### config.mk
export PLATFORM = asap7
export DESIGN_NAME = sipo_reg
export DESIGN_NICKNAME = d
export VERILOG_FILES = /design/src/rtl/sipo_reg.sv
export SDC_FILE = /design/constraint.sdc
export NUM_CORES = 1
export LEC_CHECK = 0
export ABC_AREA = 1
export BUFFER_PORTS_ARGS = -buffer_cell BUFx3_ASAP7_75t_R
export CORE_ASPECT_RATIO = 2
export CORE_UTILIZATION = 40
export CORNER = WC
export CTS_CLUSTER_SIZE = 40
export DETAILED_ROUTE_END_ITERATION = 10
export GPL_TIMING_DRIVEN = 0
export PLACE_DENSITY = 0.73
export SYNTH_ARGS = -nofsm -noshare
export SYNTH_HDL_FRONTEND = slang
export SYNTH_SLANG_ARGS = --single-unit
### constraint.sdc
# times in ps, capacitances in fF
create_clock -name clk -period 660 [get_ports clk]
set_clock_uncertainty 10 [all_clocks]
set_input_delay 33 -clock clk [delete_from_list [all_inputs] [get_ports clk]]
set_output_delay 33 -clock clk [all_outputs]
set_load 3 [all_outputs]
### src/rtl/sipo_reg.sv
// sipo_reg: serial-in, parallel-out receive register.
// Collects an LSB-first, strobe-qualified bit stream into N-bit words and
// presents each word through a one-deep valid/ready holding stage. A word
// that completes while the holding stage is full and not being drained is
// dropped and recorded in the sticky overrun flag.
module sipo_reg #(
    parameter int N = 8
) (
    input  logic                 clk,
    input  logic                 rst_n,
    input  logic                 clear,
    input  logic                 s_valid,
    input  logic                 s_data,
    output logic [N-1:0]         p_data,
    output logic                 p_valid,
    input  logic                 p_ready,
    output logic                 overrun,
    output logic [$clog2(N)-1:0] bit_cnt
);

    localparam int             CW   = $clog2(N);
    localparam logic [CW-1:0]  LAST = CW'(N - 1);

    typedef enum logic {
        EMPTY = 1'b0,
        FULL  = 1'b1
    } hold_state_t;

    hold_state_t    state_q;
    hold_state_t    state_d;
    logic [N-1:0]   shift_q;
    logic [CW-1:0]  cnt_q;
    logic [N-1:0]   data_q;
    logic           overrun_q;

    // Word assembled if this edge's bit is accepted. The serial bit on a
    // clear edge is ignored, so clear also suppresses completion.
    logic [N-1:0]   shift_in;
    logic           bit_take;
    logic           complete;
    logic           load;
    logic           drop;

    assign shift_in = {s_data, shift_q[N-1:1]};
    assign bit_take = s_valid && !clear;
    assign complete = bit_take && (cnt_q == LAST);
    // A completed word is loaded when the stage is empty, or when the held
    // word is consumed on the same edge; otherwise it is lost.
    assign load     = complete && ((state_q == EMPTY) || p_ready);
    assign drop     = complete && (state_q == FULL) && !p_ready;

    // Holding-stage state register.
    always_ff @(posedge clk or negedge rst_n) begin
        // NOTE: sequential state uses non-blocking assignments so every
        // register samples pre-edge values regardless of block ordering.
        if (!rst_n) begin
            state_q <= EMPTY;
        end else begin
            state_q <= state_d;
        end
    end

    // Holding-stage next state: completion fills, consume without
    // completion drains; p_ready has no effect while empty.
    always_comb begin
        // NOTE: default assignment first so no path leaves state_d
        // unassigned, which would infer a latch.
        state_d = state_q;
        unique case (state_q)
            EMPTY: if (complete) state_d = FULL;
            FULL:  if (!complete && p_ready) state_d = EMPTY;
            default: state_d = EMPTY;
        endcase
    end

    // Holding-stage outputs: valid is purely a function of registered state.
    always_comb begin
        p_valid = (state_q == FULL);
    end

    // Shift register and bit counter; clear takes priority over a bit.
    always_ff @(posedge clk or negedge rst_n) begin
        if (!rst_n) begin
            shift_q <= '0;
            cnt_q   <= '0;
        end else if (clear) begin
            shift_q <= '0;
            cnt_q   <= '0;
        end else if (s_valid) begin
            shift_q <= shift_in;
            cnt_q   <= (cnt_q == LAST) ? '0 : cnt_q + CW'(1);
        end
    end

    // Parallel word register: changes only when a completed word is accepted,
    // so it is stable while held and keeps its last value after a consume.
    always_ff @(posedge clk or negedge rst_n) begin
        if (!rst_n) begin
            data_q <= '0;
        end else if (load) begin
            data_q <= shift_in;
        end
    end

    // Sticky overrun flag, cleared only by reset or clear.
    always_ff @(posedge clk or negedge rst_n) begin
        if (!rst_n) begin
            overrun_q <= 1'b0;
        end else if (clear) begin
            overrun_q <= 1'b0;
        end else if (drop) begin
            overrun_q <= 1'b1;
        end
    end

    assign p_data  = data_q;
    assign overrun = overrun_q;
    assign bit_cnt = cnt_q;

endmodule

==> flow_summary.yaml, run 1 <==
logic_synthesis:
  adder_cell_share_of_the_synthesized_area: 0
  synth_commonest_cells: "INVx1_ASAP7_75t_R, DFFASRHQNx1_ASAP7_75t_R, OAI21x1_ASAP7_75t_R"
  synth-seq-cells: 20
  largest_family_of_logic_cells_by_synthesized_area: "compound AO/OA/AOI/OAI gates"
  synth_cells: 85
  asyncSetResetFlopFracSynth: 1.00
  synth_simple_gate_area_frac: 0.116
  yosys_warnings: 1
  synthDominantCellAreaShare: 0.553
  mean_post_synth_cell_area_um2: 0.161
  synth_compound_area_frac: 0.236
  netlist_top_cells_area: "DFFASRHQNx1_ASAP7_75t_R, OAI21x1_ASAP7_75t_R, AO22x1_ASAP7_75t_R"
  yosys_most_used_dff: "DFFASRHQNx1_ASAP7_75t_R"
  synth.cell_area_um2: 13.7
  synth_most_common_cell: "INVx1_ASAP7_75t_R"
  post_synth_xor_area_fraction: 0
  synth_largest_area_cell: "DFFASRHQNx1_ASAP7_75t_R"
  yosysSeqAreaShare: 0.553
  synth_cell_types: 20
sta:
  setup_ws_final_ps: 331
  final-hold-violation-count: 0
  fin_crit_sh: 0.499
  timing.max_slew.rel_slack: 0.589
  finalSetupTns_ps: 0
  final_number_of_max_transition_violations: 0
  setup_viol: 0
  rsz0062_at_grt: "no"
  transition_time_at_the_pin_with_the_least_slew_margin_ps: 131
  timing.final.crit_period_ps: 329
  max_freq_mhz: 3040
route:
  route.vias.total: 871
  avgViaCountPerCell: 4.54
  detail_route.drc_violations: 0
  routed_length_on_m3_um: 123
  dr_wl_m4_um: 14
  wl_per_cell_um: 1.10
  drt_iter0_drc: 14
  wirelength_um: 212
  m2Wirelength_um: 60
  postRouteAntennaNets: 0
  drt_first_pass_iters: 2
die:
  rows: 30
  core-area_um2: 33.2
  die_area_um2: 63.1
  initial_utilization: 0.412
  die-width_um: 6.14
  dieHeight_um: 10.3
  design.portCount: 19
critical_path:
  cpMaxStageDelayCell: "DFFASRHQNx1_ASAP7_75t_R"
  regToRegStartpoint: "bit_cnt[0]"
  cp.required_ps: 617
  worst_path_largest_cell_delay_ps: 126
  timing.critical_path.to_type: "output port"
  critical_r2r_capture: "p_data[1]"
  worst_setup_path_endpoint: "bit_cnt[0]"
  crit_start: "bit_cnt[0]"
  critical_path_peak_fanout: 4
  crit_type: "reg2out"
  critPathArrivalTime_ps: 286
  timing.critical_path.from_type: "register"
  path_cells: "INVx1, BUFx3"
  reg2reg_depth: 4
  regToRegSetupSlack_ps: 331
clocking:
  post_cts_setup_repair_buffer_count: 0
  clk-insertion-delay-late_ps: 69
  root_buffer: "BUFx2_ASAP7_75t_R"
  worst_setup_hold_path_clk_slew_ps: 53
  post_cts.resized_instances: 0
  cts-buffers-inserted: 3
  clkSinkCount: 20
  cts.htree.levels: 1
  cts-root-to-sink-buffers: 2
  cts-hold-fix-buffers: 6
  clock_tree_from_tritoncts: "built"
power_and_ir_drop:
  report.power.total_uw: 34.6
  p_per_area_nw_per_um2: 1860
  peakVddDrop_v: 0.000649
  p_leak_uw: 0.182
placed_design:
  dpl.hpwl_um: 175
  pre_cts_ws_ps: 339
  gp_congestion: 0.495
  io_buffers: 18
  placed_cells_incl_taps: 182
worst_hold_path:
  min_path_type: "in2reg"
  hold_path_depth: 4
cells_and_area:
  final_core_utilization: 0.559
  instances_no_fill: 192
  final_layout_size_suffix_gt1_frac: 0.288
  antenna-diode-count: 0
  area.growth.synth_to_final_pct: 35.6
  nets: 139
global_route:
  grt.total_usage: 0.0473
  maximum_number_of_pins_on_one_net_before_global_route_repair: 21
  grt_overflow: 0
  vias_in_the_first_global_route: 901
  grt_first_pass_wirelength_um: 380
run:
  max_cap_viol_count: 0
run_status:
  status: "finished clean"
==> worst min path at each step <==
stage / start / end / slack, ps
floorplan: rst_n / bit_cnt[0] / -5
global placement: rst_n / shift_q[2] / 36
detailed placement: rst_n / shift_q[2] / 37
CTS: s_valid / bit_cnt[2] / 2
global route: s_valid / bit_cnt[2] / 3
finish: s_valid / bit_cnt[2] / 4
==> cells in the final DEF (no fill, tap or decap) <==
cell / n
NAND2x1_ASAP7_75t_R: 3
BUFx6f_ASAP7_75t_R: 1
INVx2_ASAP7_75t_R: 2
NOR3x1_ASAP7_75t_R: 2
BUFx2_ASAP7_75t_R: 10
NAND2x2_ASAP7_75t_R: 1
NAND3x2_ASAP7_75t_R: 1
DFFASRHQNx1_ASAP7_75t_R: 20
TIEHIx1_ASAP7_75t_R: 20
AND2x2_ASAP7_75t_R: 1
OAI22x1_ASAP7_75t_R: 1
AO21x1_ASAP7_75t_R: 1
NOR2x2_ASAP7_75t_R: 2
INVx3_ASAP7_75t_R: 1
AO22x1_ASAP7_75t_R: 7
AO32x1_ASAP7_75t_R: 1
NOR2x1_ASAP7_75t_R: 1
OA21x2_ASAP7_75t_R: 1
OAI21x1_ASAP7_75t_R: 16
INVx1_ASAP7_75t_R: 21
BUFx3_ASAP7_75t_R: 18
AND4x1_ASAP7_75t_R: 1
==> report_power, final <==
part / leakage (uW) / internal, uW / switching, uW
sequential: 0.0366 / 16.1 / 0.456
clock: 0.00389 / 4.20 / 8.67
combinational: 0.142 / 1.90 / 3.08
total: 0.182 / 22.2 / 12.2
==> sequential cells by signal, summed over array words and instances (netlist names) <==
| signal | count |
|---|---|
| p_data | 8 |
| bit_cnt | 3 |
| p_valid | 1 |
| overrun | 1 |
| shift_q | 7 |
==> cell families after synthesis <==
group,after synthesis
compound gates,27
simple gates,12
other cells,1
buf+inv,25
flops,20
==> worst max-delay path: cells and delay by family (launching register included) <==
family | cells | cell delay (ps)
flip-flops | 1 | 126
buffers and inverters | 2 | 90
==> through the flow <==
| step | hold WS, ps | cell area [um^2] |
|---|---|---|
| after detailed placement | 36.8 | 17.9 |
| after CTS | 1.81 | 18.6 |
| after global placement | 36.4 | 17.9 |
| after global routing | 3.44 | 18.6 |
| after floorplan | -5.25 | 14.5 |
| final | 3.86 | 18.6 |
==> final cells by class <==
| class | instances | area (um^2) |
|---|---|---|
| inverter | 23 | 1.04 |
| clock buffer | 3 | 0.219 |
| timing repair buffer | 24 | 2.01 |
| sequential | 20 | 7.58 |
| tap | 60 | 1.75 |
| clock inverter | 1 | 0.0729 |
| tie | 20 | 0.875 |
| fill | 208 | 14.7 |
| buffer | 2 | 0.219 |
| multi-input combinational | 39 | 4.83 |
==> layer usage <==
| metal | share of wire | global-route usage | up-vias |
|---|---|---|---|
| M7 | 0 | 0 | - |
| M6 | 0 | 0 | 0 |
| M5 | 0.061 | 0.0303 | 0 |
| M4 | 0.066 | 0.0141 | 16 |
| M3 | 0.58 | 0.105 | 25 |
| M2 | 0.28 | 0.0768 | 487 |
| M1 | - | - | 343 |
(Power assumes the default switching activity.)
==> run 2: changes to the inputs <==
==> constraint.sdc (replaced) <==
# times in ps, capacitances in fF
create_clock -name clk -period 310 [get_ports clk]
set_clock_uncertainty 10 [all_clocks]
set_input_delay 15.5 -clock clk [delete_from_list [all_inputs] [get_ports clk]]
set_output_delay 15.5 -clock clk [all_outputs]
set_load 3 [all_outputs]
==> run 2 against run 1 <==
Against the previous run: first-iteration DRC count decreased by 14%; core utilization increased by 2.5 points; clock power increased by 110%; global-route usage increased by 0.15 points.
==> flow_summary.yaml, run 2 (synthesis gave the netlist of run 1 again) <==
global_route:
  grt_overflow: 0
  grt_first_pass_wirelength_um: 395
  grt.total_usage: 0.0488
  maximum_number_of_pins_on_one_net_before_global_route_repair: 21
  vias_in_the_first_global_route: 948
critical_path:
  reg2reg_depth: 4
  crit_type: "reg2reg"
  critPathArrivalTime_ps: 338
  critical_path_peak_fanout: 9
  timing.critical_path.from_type: "register"
  cp.required_ps: 346
  timing.critical_path.to_type: "register"
sta:
  timing.max_slew.rel_slack: 0.590
  rsz0062_at_grt: "yes"
  transition_time_at_the_pin_with_the_least_slew_margin_ps: 131
  final-hold-violation-count: 0
  setup_viol: 0
  max_freq_mhz: 3310
  finalSetupTns_ps: 0
  fin_crit_sh: 0.975
  final_number_of_max_transition_violations: 0
  timing.final.crit_period_ps: 302
power_and_ir_drop:
  p_int_uw: 48.3
  clockPowerShare: 0.368
  report.power.total_uw: 75.0
  p_leak_uw: 0.202
  p_per_area_nw_per_um2: 3860
  peakVddDrop_v: 0.00151
  power.net_switching_uw: 26.5
  power.share.sequential: 0.469
  combPwrFrac: 0.163
  switching_share: 0.354
cells_and_area:
  antenna-diode-count: 0
  area.growth.synth_to_final_pct: 41.7
  layout.cells.most_common: "INVx1_ASAP7_75t_R"
  layout.cell_area.non_filler_um2: 19.4
  mostFrequentLayoutCells: "INVx1_ASAP7_75t_R, DFFASRHQNx1_ASAP7_75t_R, TIEHIx1_ASAP7_75t_R, BUFx3_ASAP7_75t_R, BUFx2_ASAP7_75t_R"
  nets: 149
  final_core_utilization: 0.584
  flip_flop_count_of_the_largest_register_after_layout: 8
  fillCellCount: 206
  final_layout_size_suffix_gt1_frac: 0.338
clocking:
  clock_tree_from_tritoncts: "built"
  root_buffer: "BUFx2_ASAP7_75t_R"
  cts-root-to-sink-buffers: 2
  cts.htree.levels: 1
  cts-buffers-inserted: 3
  clkSinkCount: 20
  worst_setup_hold_path_clk_slew_ps: 54
  clk-insertion-delay-late_ps: 69
  post_cts.resized_instances: 0
run:
  max_cap_viol_count: 0
route:
  route.vias.total: 929
  avgViaCountPerCell: 4.60
  wirelength_um: 220
  detail_route.drc_violations: 0
  wl_per_cell_um: 1.09
  drt_first_pass_iters: 2
  postRouteAntennaNets: 0
  drt_iter0_drc: 12
die:
  die_area_um2: 63.1
  rows: 30
  die-width_um: 6.14
  core-area_um2: 33.2
  initial_utilization: 0.412
  dieHeight_um: 10.3
  design.portCount: 19
worst_hold_path:
  min_path_type: "in2reg"
  hold_path_depth: 5
placed_design:
  dpl.hpwl_um: 175
  gp_congestion: 0.495
  io_buffers: 18
  area_after_dpl_um2: 17.9
run_status:
  status: "finished clean"
==> run 2: metal layers <==
| metal | vias to the layer above | GRT usage | wire length, um |
|---|---|---|---|
| M7 | - | 0 | 0 |
| M6 | 0 | 0 | 0 |
| M5 | 0 | 0.0290 | 12 |
| M4 | 16 | 0.0148 | 15 |
| M3 | 33 | 0.111 | 131 |
| M2 | 517 | 0.0787 | 61 |
| M1 | 363 | - | - |
==> run 2: worst paths after layout <==
check	startpoint	slack, ps	end
max	bit_cnt[0]	8	overrun
min	s_data	4	p_data[7]
max reg2reg	bit_cnt[0]	8	overrun
min reg2reg	shift_q[6]	64	p_data[5]
max in group asynchronous	rst_n	242	overrun
min in group asynchronous	rst_n	9	p_data[2]
==> run 2: through the flow <==
stage	hold WS [ps]	setup slack (ps)	std cells
after floorplan	-22.7	11.3	104
after CTS	3.22	8.16	202
after global placement	18.9	-6.59	182
final	4.48	7.85	202
after detailed placement	19.3	-11.4	182
after global routing	3.85	-2.77	202
==> run 2: cell type report <==
| type | instances | area, um^2 | area share |
|---|---|---|---|
| buffer | 2 | 0.219 | 0.0113 |
| clock buffer | 3 | 0.219 | 0.0113 |
| clock inverter | 1 | 0.0729 | 0.00375 |
| inverter | 23 | 1.04 | 0.0533 |
| multi-input combinational | 39 | 4.83 | 0.248 |
| sequential | 20 | 7.58 | 0.390 |
| tap | 60 | 1.75 | 0.0901 |
| tie | 20 | 0.875 | 0.0450 |
| timing repair buffer | 34 | 2.84 | 0.146 |
==> run 2: critical path: stages, from the launching register on <==
cell and delay [ps]:
DFFASRHQNx1_ASAP7_75t_R 120, NOR3x1_ASAP7_75t_R 45, NAND2x2_ASAP7_75t_R 41, BUFx3_ASAP7_75t_R 42, OAI22x1_ASAP7_75t_R 20
==> run 2: what timing repair did <==
item | CTS | global route
hold buffers | 11 | 0
endpoints found under the setup margin | 9 | 3
endpoints found under the hold margin | 31 | 0
setup buffers | 5 | 0
pin swaps | 3 | 1
==> run 2: power by group through the flow <==
stage	combinational [uW]	sequential, uW	clock [uW]
finish	12.2	35.2	27.6
global route	13.0	35.3	29.3
CTS	12.2	35.2	28.0
detailed placement	9.70	36.5	0
global placement	9.64	36.5	0
floorplan	5.69	36.4	0
==> run 3: changes to the inputs <==
--- a/config.mk
+++ b/config.mk
@@ -8,6 +8,7 @@
 export ABC_AREA = 1
 export BUFFER_PORTS_ARGS = -buffer_cell BUFx3_ASAP7_75t_R
 export CORE_ASPECT_RATIO = 2
+export CORE_MARGIN = 2.5
 export CORE_UTILIZATION = 40
 export CORNER = WC
 export CTS_CLUSTER_SIZE = 40
==> run 3 against run 2 <==
Against the previous run: hold slack improved by 3.2 ps; sequential share of layout area unchanged; via count down 4.4%; die area is 92% higher; critical path type unchanged; combinational power barely moved; final cell count decreased by 0.99%; routed wire length grew 13%; non-clock buffer count unchanged; core utilization up 2.8 points; critical endpoint unchanged.
==> flow_summary.yaml, run 3 (synthesis gave the netlist of run 1 again) <==
route:
  detail_route.drc_violations: 0
  drt_iter0_drc: 8
  route.vias.total: 888
  wirelength_um: 249
  postRouteAntennaNets: 0
  avgViaCountPerCell: 4.44
  drt_first_pass_iters: 2
  wl_per_cell_um: 1.25
critical_path:
  cpMaxStageDelayCell: "DFFASRHQNx1_ASAP7_75t_R"
  regToRegSetupSlack_ps: 12
  cp.required_ps: 344
  crit_type: "reg2reg"
  crit_start: "bit_cnt[0]"
  path_cells: "NOR3x1, NAND2x2, BUFx3, OAI22x1"
  timing.critical_path.to_type: "register"
  worstPathBufferInverterCount: 1
  critPathArrivalTime_ps: 333
  cpLargestDelayFamily: "flip-flops"
  worst_path_largest_cell_delay_ps: 122
  timing.critical_path.from_type: "register"
  regToRegStartpoint: "bit_cnt[0]"
  critical_path_peak_fanout: 9
sta:
  rsz0062_at_grt: "yes"
  timing.final.crit_period_ps: 298
  transition_time_at_the_pin_with_the_least_slew_margin_ps: 131
  setup_viol: 0
  final_number_of_max_transition_violations: 0
  setup_ws_final_ps: 11.7
  finalSetupTns_ps: 0
  final-hold-violation-count: 0
  fin_crit_sh: 0.962
  max_freq_mhz: 3350
  timing.max_slew.rel_slack: 0.589
cells_and_area:
  area.growth.synth_to_final_pct: 41.7
  antenna-diode-count: 0
  layout.cells.most_common: "BUFx3_ASAP7_75t_R"
  flip_flop_count_of_the_largest_register_after_layout: 8
  final_layout_size_suffix_gt1_frac: 0.345
  final_core_utilization: 0.612
  nets: 149
  mostFrequentLayoutCells: "BUFx3_ASAP7_75t_R, INVx1_ASAP7_75t_R, DFFASRHQNx1_ASAP7_75t_R, TIEHIx1_ASAP7_75t_R, BUFx2_ASAP7_75t_R"
clocking:
  cts.htree.levels: 1
  clkSinkCount: 20
  clock_tree_from_tritoncts: "built"
  cts-buffers-inserted: 3
  worst_setup_hold_path_clk_slew_ps: 49
  clk-insertion-delay-late_ps: 68
  root_buffer: "BUFx2_ASAP7_75t_R"
  cts-root-to-sink-buffers: 2
die:
  initial_utilization: 0.432
  die-width_um: 9.14
  die_area_um2: 121
  dieHeight_um: 13.3
  rows: 29
  core-area_um2: 31.7
  design.portCount: 19
power_and_ir_drop:
  p_leak_uw: 0.201
  switching_share: 0.312
  power.net_switching_uw: 25.3
  combPwrFrac: 0.151
  p_int_uw: 55.6
  p_per_area_nw_per_um2: 4180
  peakVddDrop_v: 0.00145
  power.share.sequential: 0.434
  report.power.total_uw: 81.1
  clockPowerShare: 0.414
worst_hold_path:
  holdCritStartpoint: "s_data"
  min_path_type: "in2reg"
placed_design:
  io_buffers: 18
  dpl.hpwl_um: 208
  pre_cts_ws_ps: -11.6
  gp_congestion: 0.473
global_route:
  grt.total_usage: 0.0269
  grt_overflow: 0
  maximum_number_of_pins_on_one_net_before_global_route_repair: 21
  grt_first_pass_wirelength_um: 426
  vias_in_the_first_global_route: 942
run:
  max_cap_viol_count: 0
run_status:
  status: "finished clean"
-- run 3: layer usage --
layer | track usage | vias up | wire length, um
M1 | - | 363 | -
M2 | 0.0379 | 474 | 71
M3 | 0.0669 | 34 | 151
M4 | 0.0117 | 17 | 16
M5 | 0.0118 | 0 | 10
M6 | 0 | 0 | 0
M7 | 0 | - | 0
-- run 3: timing repair --
| item | in CTS | in global routing |
|---|---|---|
| resized for setup | 0 | 1 |
| setup buffers | 4 | 1 |
| pin swaps | 3 | 1 |
| hold buffers | 11 | 0 |
| endpoints found under the setup margin | 9 | 2 |
| endpoints found under the hold margin | 31 | 0 |
-- run 3: power by group through the flow --
stage               clock network (uW)  logic [uW]  registers (uW)
finish                            33.6        12.3            35.2
global route                      36.5        13.0            35.3
CTS                               34.6        12.0            35.2
detailed placement                   0        9.77            36.5
global placement                     0        9.70            36.5
floorplan                            0        5.69            36.4
-- run 3: area by class of cell --
type	instances	area (um^2)
clock buffers	4	0.394
flip-flops and latches	20	7.58
tie cells	20	0.875
multi-input cells	39	4.83
inverters	23	1.05
repair buffers	34	2.78
plain buffers	2	0.219
well taps	58	1.69
fillers	172	12.3
-- run 3: path summary, 6_finish.rpt --
kind                                   end  depth (start not counted)
worst max-delay path               overrun                          4
worst min-delay path             p_data[7]                          5
worst max register to register     overrun                          4
worst min register to register   p_data[5]                          1
max in group asynchronous        p_data[0]                          4
min in group asynchronous       bit_cnt[2]                          4
-- run 3: worst reg2reg max path, stage delays in order (launching register included) --
cell                     delay, ps
DFFASRHQNx1_ASAP7_75t_R        122
NOR3x1_ASAP7_75t_R              40
NAND2x2_ASAP7_75t_R             40
BUFx3_ASAP7_75t_R               42
OAI22x1_ASAP7_75t_R             20
-- run 3: metrics by stage --
| step | std cells | area, um^2 | hold WS [ps] |
|---|---|---|---|
| global route | 200 | 19.4 | 3.29 |
| finish | 200 | 19.4 | 7.64 |
| global placement | 180 | 17.8 | 19.0 |
| CTS | 199 | 19.3 | 5.40 |
| detailed placement | 180 | 17.8 | 19.9 |
| floorplan | 104 | 14.5 | -22.7 |
